==> src/rtl/controller.sv <==
// rtl/controller.sv - multicycle MIPS control FSM with INT/NMI acknowledge sequencing
module controller (
   input  logic       Clk,
   input  logic       Reset,
   input  logic [5:0] Op,
   input  logic [5:0] funct,
   input  logic       INT,
   input  logic       NMI,
   input  logic       INTD,
   output logic       isBranch,
   output logic       PCWrite,
   output logic       lorD,
   output logic       MemWrite,
   output logic       MemtoReg,
   output logic       IRWrite,
   output logic       INA,
   output logic [1:0] aluControl,
   output logic [1:0] ALUSrcB,
   output logic       PCSource,
   output logic       ALUSrcA,
   output logic       RegWrite,
   output logic       RegDst,
   output logic       isInterrupted
);

   typedef enum logic [3:0] {
      S_FETCH, S_DECODE, S_MEMADR, S_MEMREAD, S_MEMWB, S_MEMWRITE,
      S_EXECUTE, S_ALUWB, S_BRANCH, S_ADDIEXE, S_ADDIWB, S_INTACK
   } state_t;

   localparam logic [5:0] OP_R    = 6'b000000;
   localparam logic [5:0] OP_LW   = 6'b100011;
   localparam logic [5:0] OP_SW   = 6'b101011;
   localparam logic [5:0] OP_BEQ  = 6'b000100;
   localparam logic [5:0] OP_ADDI = 6'b001000;

   state_t state_q, state_d;
   logic   int_q, int_d;
   logic   boundary;
   logic   pending;

   function automatic logic [1:0] funct_alu(input logic [5:0] f);
      case (f)
         6'b100010: funct_alu = 2'b01;
         6'b100100: funct_alu = 2'b10;
         6'b100101: funct_alu = 2'b11;
         default:   funct_alu = 2'b00;
      endcase
   endfunction

   assign pending = NMI | (INT & ~INTD);

   always_comb begin
      state_d  = state_q;
      int_d    = int_q;
      boundary = 1'b0;
      case (state_q)
         S_FETCH:   state_d = S_DECODE;
         S_DECODE: begin
            case (Op)
               OP_LW, OP_SW: state_d = S_MEMADR;
               OP_R:         state_d = S_EXECUTE;
               OP_BEQ:       state_d = S_BRANCH;
               OP_ADDI:      state_d = S_ADDIEXE;
               default:      boundary = 1'b1;
            endcase
         end
         S_MEMADR:  state_d = (Op == OP_SW) ? S_MEMWRITE : S_MEMREAD;
         S_MEMREAD: state_d = S_MEMWB;
         S_EXECUTE: state_d = S_ALUWB;
         S_ADDIEXE: state_d = S_ADDIWB;
         S_MEMWB, S_MEMWRITE, S_ALUWB, S_BRANCH, S_ADDIWB: boundary = 1'b1;
         S_INTACK:  state_d = S_FETCH;
         default:   state_d = S_FETCH;
      endcase
      // Interrupts are only arbitrated between instructions; in-service blocks even NMI.
      if (boundary) begin
         if (pending && !int_q) begin
            state_d = S_INTACK;
            int_d   = 1'b1;
         end else begin
            state_d = S_FETCH;
            if (!INT && !NMI) int_d = 1'b0;
         end
      end
   end

   always_ff @(posedge Clk) begin
      if (Reset) begin
         state_q <= S_FETCH;
         int_q   <= 1'b0;
      end else begin
         state_q <= state_d;
         int_q   <= int_d;
      end
   end

   always_comb begin
      isBranch      = 1'b0;
      PCWrite       = 1'b0;
      lorD          = 1'b0;
      MemWrite      = 1'b0;
      MemtoReg      = 1'b0;
      IRWrite       = 1'b0;
      INA           = 1'b0;
      aluControl    = 2'b00;
      ALUSrcB       = 2'b00;
      PCSource      = 1'b0;
      ALUSrcA       = 1'b0;
      RegWrite      = 1'b0;
      RegDst        = 1'b0;
      isInterrupted = 1'b0;
      if (!Reset) begin
         isInterrupted = int_q;
         case (state_q)
            S_FETCH: begin
               IRWrite = 1'b1;
               PCWrite = 1'b1;
               ALUSrcB = 2'b01;
            end
            S_DECODE:   ALUSrcB = 2'b11;
            S_MEMADR, S_ADDIEXE: begin
               ALUSrcA = 1'b1;
               ALUSrcB = 2'b10;
            end
            S_MEMREAD:  lorD = 1'b1;
            S_MEMWB: begin
               MemtoReg = 1'b1;
               RegWrite = 1'b1;
            end
            S_MEMWRITE: begin
               lorD     = 1'b1;
               MemWrite = 1'b1;
            end
            S_EXECUTE: begin
               ALUSrcA    = 1'b1;
               aluControl = funct_alu(funct);
            end
            S_ALUWB: begin
               RegDst   = 1'b1;
               RegWrite = 1'b1;
            end
            S_BRANCH: begin
               ALUSrcA    = 1'b1;
               aluControl = 2'b01;
               PCSource   = 1'b1;
               isBranch   = 1'b1;
            end
            S_ADDIWB:   RegWrite = 1'b1;
            S_INTACK: begin
               INA     = 1'b1;
               PCWrite = 1'b1;
            end
            default: ;
         endcase
      end
   end

endmodule

==> config.mk <==
export PLATFORM = asap7
export DESIGN_NAME = controller
export DESIGN_NICKNAME = d
export VERILOG_FILES = /design/src/rtl/controller.sv
export SDC_FILE = /design/constraint.sdc
export NUM_CORES = 1
export LEC_CHECK = 0
export BUFFER_PORTS_ARGS = -buffer_cell BUFx2_ASAP7_75t_R
export CAP_MARGIN = 20
export CORE_MARGIN = 3
export CORE_UTILIZATION = 42
export CORNER = WC
export DETAILED_ROUTE_END_ITERATION = 7
export GPL_ROUTABILITY_DRIVEN = 0
export GPL_TIMING_DRIVEN = 0
export MAX_ROUTING_LAYER = M5
export PLACE_DENSITY = 0.75
export SETUP_SLACK_MARGIN = 50.0
export SYNTH_ARGS = -nofsm -noshare
export SYNTH_HDL_FRONTEND = slang
export SYNTH_SLANG_ARGS = --single-unit
export TNS_END_PERCENT = 20
==> constraint.sdc <==
# times in ps, capacitances in fF
create_clock -name Clk -period 405 [get_ports Clk]
set_input_delay 121.5 -clock Clk [delete_from_list [all_inputs] [get_ports Clk]]
set_output_delay 121.5 -clock Clk [all_outputs]
set_load 2 [all_outputs]
After elaboration in Yosys (flattened, before gate mapping)
Index checks and enable logic that the tools add are counted.
- register bits: 5
- input bits: 17
- output and inout port bits: 16
- equal/unequal tests: 20
- multiplexer cells: 35
- bitwise gates (word level): 3
- reduce and logical (&&, ||, !) cells: 18
- operators by type and width (cell ; count):
    $eq A6 B6 Y1 const B ; 5
    $pmux W4 S7 ; 1
    $mux W1 ; 24
    $eq A4 B3 Y1 const B ; 4
    $eq A4 B4 Y1 const B ; 4
    $pmux W4 S4 ; 1
    $pmux W2 S3 ; 2
    $reduce_or A5 Y1 ; 2
    $eq A4 B2 Y1 const B ; 2
    $mux W4 ; 2
    $reduce_or A2 Y1 ; 4
    $eq A6 B3 Y1 const B ; 1
    $eq A6 B4 Y1 const B ; 1
    $logic_not A6 Y1 ; 1
    $ne A6 B2 Y1 const B ; 1
    $eq A4 B1 Y1 const B ; 1
    $logic_not A4 Y1 ; 1
    $mux W2 ; 2
    $pmux W2 S2 ; 1
    $reduce_and A2 Y1 ; 2
    $reduce_or A4 Y1 ; 1
    $logic_not A1 Y1 ; 3
    $mux W3 ; 1
    $reduce_or A3 Y1 ; 1
    other kinds (7) ; 8

Depth between registers and ports, before layout
Gate-level depths: netlist of the first run.
- word-level depth: 6
- mapped depth: 6

Worst setup path before layout of the first run
No wires, ideal clock.
- path kind: input port to output port
- start: in Reset
- end: out PCWrite
- data arrival time: 334.6 ps
- required time: 283.5 ps
- setup slack: -51.1 ps
- cell stages on the path: 5
- path buffers: 1
- path through: BUFx2 -> INVx2 -> AND2x2 -> AND4x1 -> OR2x2
- cells in the longest elaborated chain, start to end: 1
- ends and longest elaborated chain (item ; line ; source):
    start: declaration ; 4 ; input logic Reset,
    $mux W1 ; 113 ; if (!Reset) begin
    end: declaration ; 11 ; output logic PCWrite,
Every way passes these cells.

Worst setup path after layout of the first run
- start: reg state_q[1]
- end: out aluControl[0]
- cells in the longest elaborated chain, start to end: 3
- ends and longest elaborated chain (item ; line ; source):
    start: declaration ; 37 ; state_t state_q, state_d;
    start signal: assignment ; 93 ; state_q <= state_d;
    $eq A4 B4 Y1 or $eq A4 B3 Y1 (tied branches) ; 115 ; case (state_q)
    $pmux W2 S2 * ; 115 ;
    $mux W2 * ; 113 ;
    end: declaration ; 17 ; output logic [1:0] aluControl,
Mark *: on every way between the ends. The rest lies on a longest branch, timed or not.

==> impl_metrics.env, run 1 <==
export IMPL_numCtsBuffers=3
export IMPL_worstPathArrival_ps=343
export IMPL_hold_violations=0
export IMPL_worstPathRequired_ps=284
export IMPL_finalPower_mw=0.1227
export IMPL_fillers=123
export IMPL_nNetsFinal=145
export IMPL_drv_slew=0
export IMPL_diodes=0
export IMPL_cp_max_fo=4
export IMPL_syn_area_um2=8.748
export IMPL_final_cells=159
export IMPL_outcome="finished with violations"
export IMPL_final_cell_mix="BUFx2 (34), BUFx3 (10), AND3x1 (7), NAND2x1 (6), DFFHQNx1 (5)"
export IMPL_synth_area_per_cell_um2=0.1054
export IMPL_grt_pass1_vias=899
export IMPL_drive_above_1_share=0.5984
export IMPL_post_route_min_period_ps=464.2
export IMPL_postRouteAntennaNets=0
export IMPL_io_buffers=31
export IMPL_relSlewSlack=0.7964
export IMPL_max_slew_worst_pin_slew_ps=65.14
export IMPL_route_detailed_drc=0
export IMPL_critPathSlowestCell="DFFHQNx1"
export IMPL_finalWorstSetupSlack_ps=-59.22
export IMPL_place_area_um2=12.41
export IMPL_cp_end_kind="output pin"
export IMPL_worstHoldPathType="in -> reg"
export IMPL_final_common_cell="BUFx2"
export IMPL_area_delta_synth_final_pct=64.67
export IMPL_multiInputGateArea_um2=7.013
export IMPL_max_cap_violations=0
export IMPL_insertion_delay_ps=53
export IMPL_cts_sinks=5
export IMPL_synth_nets=100
export IMPL_post_drt_wl_per_cell_um=1.918
export IMPL_clockBufferDepth=2
export IMPL_overflow=0
export IMPL_grt_usage=0.04195
export IMPL_dp_cells=146
export IMPL_io_pins=33
export IMPL_synthFlopType="DFFHQNx1"
export IMPL_cpPeakStageDelay_ps=81
export IMPL_clockRootBuffer="BUFx2"
export IMPL_seqCellArea_um2=1.458
export IMPL_grt_max_degree=11
export IMPL_fp_row_count=16
export IMPL_design_core_area_um2=19.60
export IMPL_synth_cell_types=25
export IMPL_ys_seq_area_frac=0.1667
export IMPL_finClkSkew_ps=3.719
export IMPL_dieArea_um2=111.6
export IMPL_cts_clk_slew_worst_paths_ps=20
export IMPL_start_util=0.4464
export IMPL_via_per_inst=5.849
export IMPL_whs_ps=106.3
export IMPL_grt_pass1_wl_um=456
export IMPL_drtPass1Iterations=2
export IMPL_async_flop_share=0
export IMPL_final_cell_area_um2=14.41
export IMPL_num_vias=930
export IMPL_detail_route_iter0_violations=6
export IMPL_die_h_um=10.56
export IMPL_critPathLaunchType="register"
export IMPL_htreeDepth=1
export IMPL_cts_tree="done"
export IMPL_synth_warnings=1
export IMPL_p_leak_nw=218.6
export IMPL_ys_seq_elements=5
export IMPL_irDropWorstVdd_mv=3.846
export IMPL_critical_path_class="reg -> out"
export IMPL_die_x_um=10.56
export IMPL_setup_viol_count_final=15
export IMPL_worstPathCellList="BUFx6f, INVx5, AND3x4, AND5x2, AO21x1, BUFx3"
export IMPL_p_per_area_nw_per_um2=8516
export IMPL_rsz0062_at_grt="yes"
export IMPL_finalWirelength_um=305
export IMPL_finalCritPeriodShare=1.146
export IMPL_hpwl_um=245.8
export IMPL_netlist_instances=83
export IMPL_fmax_mhz=2154
export IMPL_violations="negative setup slack"
==> synthesized netlist by cell type (all sizes together), types with 2 or more instances <==
cell type / instances / area (um2)
AND2: 5 / 0.4374
AND3: 8 / 0.6998
AND4: 4 / 0.4082
AND5: 3 / 0.3499
AO21: 8 / 0.7582
AO32: 2 / 0.2333
BUF: 6 / 0.4374
DFFHQN: 5 / 1.458
INV: 8 / 0.3791
NAND2: 6 / 0.5249
NOR2: 4 / 0.3499
NOR3: 2 / 0.3208
OA21: 3 / 0.3062
OR2: 4 / 0.3499
OR3: 4 / 0.3499
OR4: 4 / 0.4082
==> registers in the layout, summed over array words and instances, names as in the netlist <==
name / cells
state_q: 4
int_q: 1
==> power breakdown <==
part	switching [mW]	internal, mW
Sequential	0.00339	0.0195
Combinational	0.0396	0.0476
Clock	0.00474	0.00768
Total	0.0477	0.0747
==> cells by family after synthesis <==
logic type | after synthesis | synth area share
buf+inv | 14 | 0.09333
xor+xnor | 2 | 0.03667
simple gates | 45 | 0.4983
flops | 5 | 0.1667
compound gates | 17 | 0.2050
==> routing by layer <==
layer,vias to the layer above,GRT usage,wire length [um]
M7,-,-,0
M2,470,0.06500,112
M1,385,-,-
M3,62,0.06177,144
M5,0,0.01055,11
M6,0,-,0
M4,13,0.01984,36
==> timing repair <==
item                                    in CTS  in global routing
endpoints found under the setup margin      19                 20
pin swaps                                    2                  4
hold buffers                                 0                  0
cloned                                       0                  0
setup buffers                                7                  2
resized for setup                           26                  1
==> cell type report <==
class,count,share of cell area
clock buffers,4,0.02024
well taps,32,0.06478
inverters,8,0.03745
flip-flops and latches,5,0.1012
multi-input cells,64,0.4868
plain buffers,6,0.05466
repair buffers,40,0.2348
==> critical path: cells and delay by family (launching register included) <==
| family | cells | cell delay (ps) |
|---|---|---|
| and+or+nand+nor | 2 | 100 |
| DFF | 1 | 81 |
| AOI/OAI and AO/OA | 1 | 29 |
| buffers and inverters | 3 | 77 |
==> per-stage QoR <==
stage	TNS, ps	setup slack, ps	utilization
after global routing	-673.0	-67.37	0.7351
after global placement	-210.6	-37.75	0.6332
after floorplan	-1.212	-1.212	-
final	-539.1	-59.22	0.7351
after CTS	-495.8	-56.34	0.7269
after detailed placement	-228.3	-40.08	0.6332
==> worst paths after layout <==
| kind | startpoint | to | slack (ps) | cells after the start |
|---|---|---|---|---|
| worst max register to register | state_q[1] | state_q[3] | 29 | 7 |
| worst min register to register | int_q | int_q | 118 | 2 |
| worst max-delay path | state_q[1] | aluControl[0] | -59 | 6 |
| worst min-delay path | Reset | state_q[2] | 106 | 3 |
(Power assumes the default switching activity.)
==> run 2: changes to the inputs <==
- ABC_AREA: unset -> 1
- CORE_UTILIZATION: 42 -> 45
- PLACE_DENSITY: 0.75 -> 0.76
==> impl_metrics.env, run 2 <==
export IMPL_worstPathRequired_ps=284
export IMPL_cp_end_kind="output pin"
export IMPL_htreeDepth=1
export IMPL_fp_row_count=17
export IMPL_numCtsBuffers=3
export IMPL_yosys_top_cells_area="DFFHQNx1 (13%), NOR2x1 (11%), NAND2x2 (6.7%)"
export IMPL_synthTopCellsByCount="INVx1 (14), NOR2x1 (13), AND3x1 (8)"
export IMPL_post_route_util=0.7320
export IMPL_worstHoldEndpoint="state_q[0]"
export IMPL_finalCritPeriodShare=1.148
export IMPL_finalWirelength_um=288
export IMPL_cp_startpoint="state_q[2]"
export IMPL_drv_slew=0
export IMPL_cpPeakStageDelay_ps=100
export IMPL_design_core_area_um2=22.31
export IMPL_final_cells=186
export IMPL_min_from="Reset"
export IMPL_place_ws_ps=-54.53
export IMPL_synth_warnings=1
export IMPL_grt_pass1_vias=977
export IMPL_finalWorstSetupSlack_ps=-60.06
export IMPL_grt_max_degree=11
export IMPL_ctsHoldBuffers=0
export IMPL_r2r_setup_slack_ps=58
export IMPL_io_buffers=31
export IMPL_cts_tree="done"
export IMPL_r2r_end="state_q[1]"
export IMPL_violations="negative setup slack"
export IMPL_max_slew_worst_pin_slew_ps=71.44
export IMPL_synth_cell_types=28
export IMPL_async_flop_share=0
export IMPL_drtPass1Iterations=2
export IMPL_dp_cells=168
export IMPL_top_register="state_q"
export IMPL_largest_register_ffs=4
export IMPL_final_cell_area_um2=16.33
export IMPL_io_pins=33
export IMPL_netlist_instances=103
export IMPL_postRouteAntennaNets=0
export IMPL_setup_tns_ps=-623.0
export IMPL_post_route_min_period_ps=465.1
export IMPL_whs_ps=80.69
export IMPL_irDropWorstVdd_mv=4.271
export IMPL_relSlewSlack=0.7767
export IMPL_synth_nets=120
export IMPL_grt_usage=0.03863
export IMPL_critical_path_class="reg -> out"
export IMPL_ff2ff_path_depth=9
export IMPL_grt_pass1_wl_um=458
export IMPL_insertion_delay_ps=52
export IMPL_dieArea_um2=118.8
export IMPL_cts_clk_slew_worst_paths_ps=18
export IMPL_outcome="finished with violations"
export IMPL_hold_path_depth=2
export IMPL_crit_family="flip-flops"
export IMPL_critPathSlowestCell="DFFHQNx1"
export IMPL_yosys_area_top_type_share=0.1350
export IMPL_nNetsFinal=170
export IMPL_num_vias=976
export IMPL_start_util=0.4843
export IMPL_die_h_um=10.90
export IMPL_ys_seq_elements=5
export IMPL_area_delta_synth_final_pct=51.14
export IMPL_worstPathArrival_ps=344
export IMPL_drive_above_1_share=0.5658
export IMPL_cp_max_fo=4
export IMPL_hold_violations=0
export IMPL_worstPathCellList="INVx2, NAND2x2, NOR2x2, BUFx2, AND5x1, BUFx3"
export IMPL_post_drt_wl_per_cell_um=1.548
export IMPL_yosys_area_top_type="DFFHQNx1"
export IMPL_p_per_area_nw_per_um2=8232
export IMPL_place_area_um2=14.35
export IMPL_synth_most_common_cell="INVx1"
export IMPL_p_leak_nw=257.2
export IMPL_setup_viol_count_final=15
export IMPL_finClkSkew_ps=2.260
export IMPL_worstHoldPathType="in -> reg"
export IMPL_finalPower_mw=0.1344
export IMPL_fmax_mhz=2150
export IMPL_final_cell_mix="BUFx2 (27), BUFx3 (19), NOR2x1 (13), INVx1 (12), AND3x1 (8)"
export IMPL_clockRootBuffer="BUFx2"
export IMPL_hpwl_um=255.1
export IMPL_max_cap_violations=0
export IMPL_clockBufferDepth=2
export IMPL_synthFlopType="DFFHQNx1"
export IMPL_cts_sinks=5
export IMPL_worst_path_buf_inv=3
export IMPL_diodes=0
export IMPL_die_x_um=10.90
export IMPL_ys_seq_area_frac=0.1350
export IMPL_critPathLaunchType="register"
export IMPL_syn_area_um2=10.80
export IMPL_reg2reg_from="state_q[0]"
export IMPL_detail_route_iter0_violations=7
export IMPL_final_common_cell="BUFx2"
export IMPL_overflow=0
export IMPL_via_per_inst=5.247
export IMPL_reg_largest_list="state_q x4, int_q x1"
export IMPL_rsz0062_at_grt="yes"
export IMPL_synth_area_per_cell_um2=0.1049
export IMPL_route_detailed_drc=0
## run 2: cell types whose count changed in the layout (fill, tap and decap cells not counted), moves of 4 or more
cell | previous run | this run
INVx2 | 2 | 6
AO21x2 | 4 | 0
AND2x2 | 1 | 5
OR2x2 | 4 | 0
AOI21x1 | 1 | 6
INVx1 | 4 | 12
BUFx3 | 10 | 19
OAI21x1 | 1 | 5
OR4x1 | 4 | 0
BUFx2 | 34 | 27
NOR2x1 | 4 | 13
NAND2x2 | 0 | 5
## run 2: report_power, final
group	switching (mW)	internal [mW]
combinational	0.0480	0.0524
clock	0.00447	0.00768
sequential	0.00314	0.0185
## run 2: area by class of cell
cell class	instances	area [um2]
plain buffers	6	0.9040
clock buffers	4	0.2916
repair buffers	45	3.922
inverters	20	1.064
fillers	128	5.978
well taps	34	0.9914
flip-flops and latches	5	1.458
multi-input cells	72	7.698
## run 2: repair_timing
| item | 4_1_cts | 5_1_grt |
|---|---|---|
| gates resized for setup | 26 | 3 |
| gates cloned | 0 | 0 |
| setup buffers | 14 | 0 |
| setup endpoints to repair | 15 | 19 |
| pin swaps | 6 | 9 |
## run 2: kinds of logic (layout without fill, tap and decap cells)
logic type      count (synthesis)  count (layout)  share of synthesized area
buf+inv                        26              75                     0.1579
compound gates                 22              22                     0.2227
simple gates                   49              49                     0.4696
flops                           5               5                     0.1350
xor+xnor                        1               1                    0.01484
## run 2: worst max path at each step
| stage | end | cells past startpoint |
|---|---|---|
| finish | aluControl[1] | 6 |
| CTS | aluControl[0] | 6 |
| floorplan | aluControl[0] | 5 |
| detailed placement | aluControl[0] | 6 |
| global route | aluControl[0] | 6 |
| global placement | aluControl[0] | 6 |
## run 2: worst reg2reg max path: stages (launching register included)
cell      delay, ps
DFFHQNx1         79
BUFx12           46
BUFx3            34
NOR2x2           25
NAND2x2          21
AOI21x1          29
INVx2            20
NOR2x1           19
OAI21x1          30
AOI21x1          23
## run 2: routing by layer
metal | wire [um] | GRT usage | share of wire | up-vias
M4 | 26 | 0.01388 | 0.090 | 21
M6 | 0 | - | 0 | 0
M3 | 138 | 0.06174 | 0.48 | 46
M5 | 32 | 0.02300 | 0.11 | 0
M2 | 90 | 0.04677 | 0.31 | 484
M7 | 0 | - | 0 | -
M1 | - | - | - | 425
==> run 3: changes to the inputs <==
- CORE_UTILIZATION: 45 -> 49
- PLACE_DENSITY: 0.76 -> 0.79
- clock period: 405 -> 510 ps (I/O delays scaled with it)
==> impl_metrics.env, run 3 (same netlist as run 2, synthesis figures left out) <==
export IMPL_outcome="finished clean"
export IMPL_endpoint="aluControl[0]"
export IMPL_ctsHoldBuffers=0
export IMPL_num_vias=948
export IMPL_grt_usage=0.03963
export IMPL_nNetsFinal=168
export IMPL_cpPeakStageDelay_ps=91
export IMPL_finalWirelength_um=282
export IMPL_finalWorstSetupSlack_ps=13.31
export IMPL_r2r_end="state_q[3]"
export IMPL_final_cells=182
export IMPL_insertion_delay_ps=52
export IMPL_irDropWorstVdd_mv=2.831
export IMPL_cp_end_kind="output pin"
export IMPL_place_ws_ps=14.28
export IMPL_final_common_cell="BUFx2"
export IMPL_hold_violations=0
export IMPL_relSlewSlack=0.7682
export IMPL_fmax_mhz=2013
export IMPL_diodes=0
export IMPL_comb_power_share=0.737
export IMPL_cts_sinks=5
export IMPL_p_clk_frac=0.094
export IMPL_dieArea_um2=114.4
export IMPL_postRouteAntennaNets=0
export IMPL_worstPathCellList="BUFx3, NAND2x2, NOR2x2, OA211x2, AO21x1, BUFx3"
export IMPL_reg_largest_list="state_q x4, int_q x1"
export IMPL_finalCritPeriodShare=0.9739
export IMPL_critical_path_class="reg -> out"
export IMPL_crit_family="flip-flops"
export IMPL_numCtsBuffers=3
export IMPL_cts_tree="done"
export IMPL_worstPathRequired_ps=357
export IMPL_max_slew_worst_pin_slew_ps=74.18
export IMPL_p_int_mw=0.05840
export IMPL_area_delta_synth_final_pct=46.15
export IMPL_rsz0062_at_grt="yes"
export IMPL_drive_above_1_share=0.5600
export IMPL_dp_cells=166
export IMPL_die_x_um=10.70
export IMPL_grt_pass1_wl_um=443
export IMPL_htreeDepth=1
export IMPL_design_core_area_um2=20.06
export IMPL_io_pins=33
export IMPL_fp_row_count=16
export IMPL_r2r_setup_slack_ps=157
export IMPL_cp_max_fo=3
export IMPL_io_buffers=31
export IMPL_setup_viol_count_final=0
export IMPL_largest_register_ffs=4
export IMPL_top_register="state_q"
export IMPL_reg2reg_from="state_q[0]"
export IMPL_cts_clk_slew_worst_paths_ps=19
export IMPL_finClkSkew_ps=2.785
export IMPL_critPathSlowestCell="DFFHQNx1"
export IMPL_worstPathArrival_ps=344
export IMPL_worst_path_buf_inv=2
export IMPL_route_detailed_drc=0
export IMPL_clockBufferDepth=2
export IMPL_post_route_min_period_ps=496.7
export IMPL_p_per_area_nw_per_um2=6454
export IMPL_cp_startpoint="state_q[3]"
export IMPL_post_drt_wl_per_cell_um=1.549
export IMPL_overflow=0
export IMPL_clockRootBuffer="BUFx2"
export IMPL_ff2ff_path_depth=9
export IMPL_seq_power_share=0.168
export IMPL_die_h_um=10.70
export IMPL_drtPass1Iterations=2
export IMPL_max_cap_violations=0
export IMPL_p_leak_nw=234.1
export IMPL_start_util=0.5385
export IMPL_via_per_inst=5.209
export IMPL_drv_slew=0
export IMPL_worstHoldPathType="reg -> reg"
export IMPL_final_cell_mix="BUFx2 (37), INVx1 (13), NOR2x1 (13), BUFx3 (10), AND3x1 (8)"
export IMPL_crit_top_cell="BUFx3"
export IMPL_power_switching_mw=0.04328
export IMPL_detail_route_iter0_violations=8
export IMPL_switching_share=0.4247
export IMPL_setup_tns_ps=0
export IMPL_grt_pass1_vias=957
export IMPL_grt_max_degree=11
export IMPL_critPathLaunchType="register"
export IMPL_hpwl_um=244.8
export IMPL_crit_cells=6
-- run 3: cell types whose count changed in the layout (fill, tap and decap cells not counted) --
cell,change
BUFx2,+10
BUFx3,-9
BUFx6f,-2
AND2x2,+1
AND2x4,-1
BUFx4f,-1
INVx1,+1
INVx2,-1
NAND2x1,-1
NAND2x2,+1
-- run 3: timing repair --
action | CTS | global route
gates resized for setup | 11 | 1
endpoints found under the hold margin | 0 | 0
setup buffers | 11 | 1
setup endpoints to repair | 14 | 15
pin swaps | 7 | 2
-- run 3: per-layer routing --
| layer | wire [um] | vias to the layer above | global-route usage |
|---|---|---|---|
| M7 | 0 | - | - |
| M6 | 0 | 0 | - |
| M5 | 21 | 0 | 0.01545 |
| M4 | 32 | 18 | 0.01639 |
| M3 | 142 | 52 | 0.06549 |
| M2 | 86 | 457 | 0.05059 |
| M1 | - | 421 | - |
-- run 3: layout make-up --
type | count | area, um2
multi-input cells | 72 | 7.698
fillers | 100 | 4.272
repair buffers | 43 | 3.470
flip-flops and latches | 5 | 1.458
inverters | 20 | 1.050
well taps | 32 | 0.9331
plain buffers | 6 | 0.8894
clock buffers | 4 | 0.2916
-- run 3: worst min path at each step --
| stage | start | endpoint | slack [ps] | cells after the start |
|---|---|---|---|---|
| final | int_q | int_q | 107 | 3 |
| after floorplan | int_q | int_q | 102 | 3 |
| after global routing | Reset | state_q[0] | 111 | 2 |
| after detailed placement | int_q | int_q | 108 | 3 |
| after CTS | int_q | int_q | 108 | 3 |
| after global placement | int_q | int_q | 106 | 3 |
-- run 3: through the flow --
step                area (um2)  power [mW]  hold WS [ps]    util
global placement         14.23     0.08183         105.9  0.7093
CTS                      15.70      0.1020         108.1  0.7827
finish                   15.79      0.1019         107.2  0.7871
global route             15.79      0.1066         111.0  0.7871
floorplan                11.04     0.07077         101.5       -
detailed placement       14.23     0.08232         107.9  0.7093
-- run 3: worst reg2reg max path: cells and delay by family, from the launching register on --
kind                   cells  stage delay (ps)
AO/OA/AOI/OAI              3               85
buffers and inverters      3              100
flip-flops                 1               80
AND/OR/NAND/NOR            3               66
-- run 3: power groups by stage --
stage	Sequential, mW	Combinational, mW	Clock [mW]
floorplan	0.0183	0.0524	0
global placement	0.0187	0.0632	0
detailed placement	0.0187	0.0637	0
CTS	0.0171	0.0751	0.00979
global route	0.0173	0.0791	0.0102
finish	0.0171	0.0751	0.00963
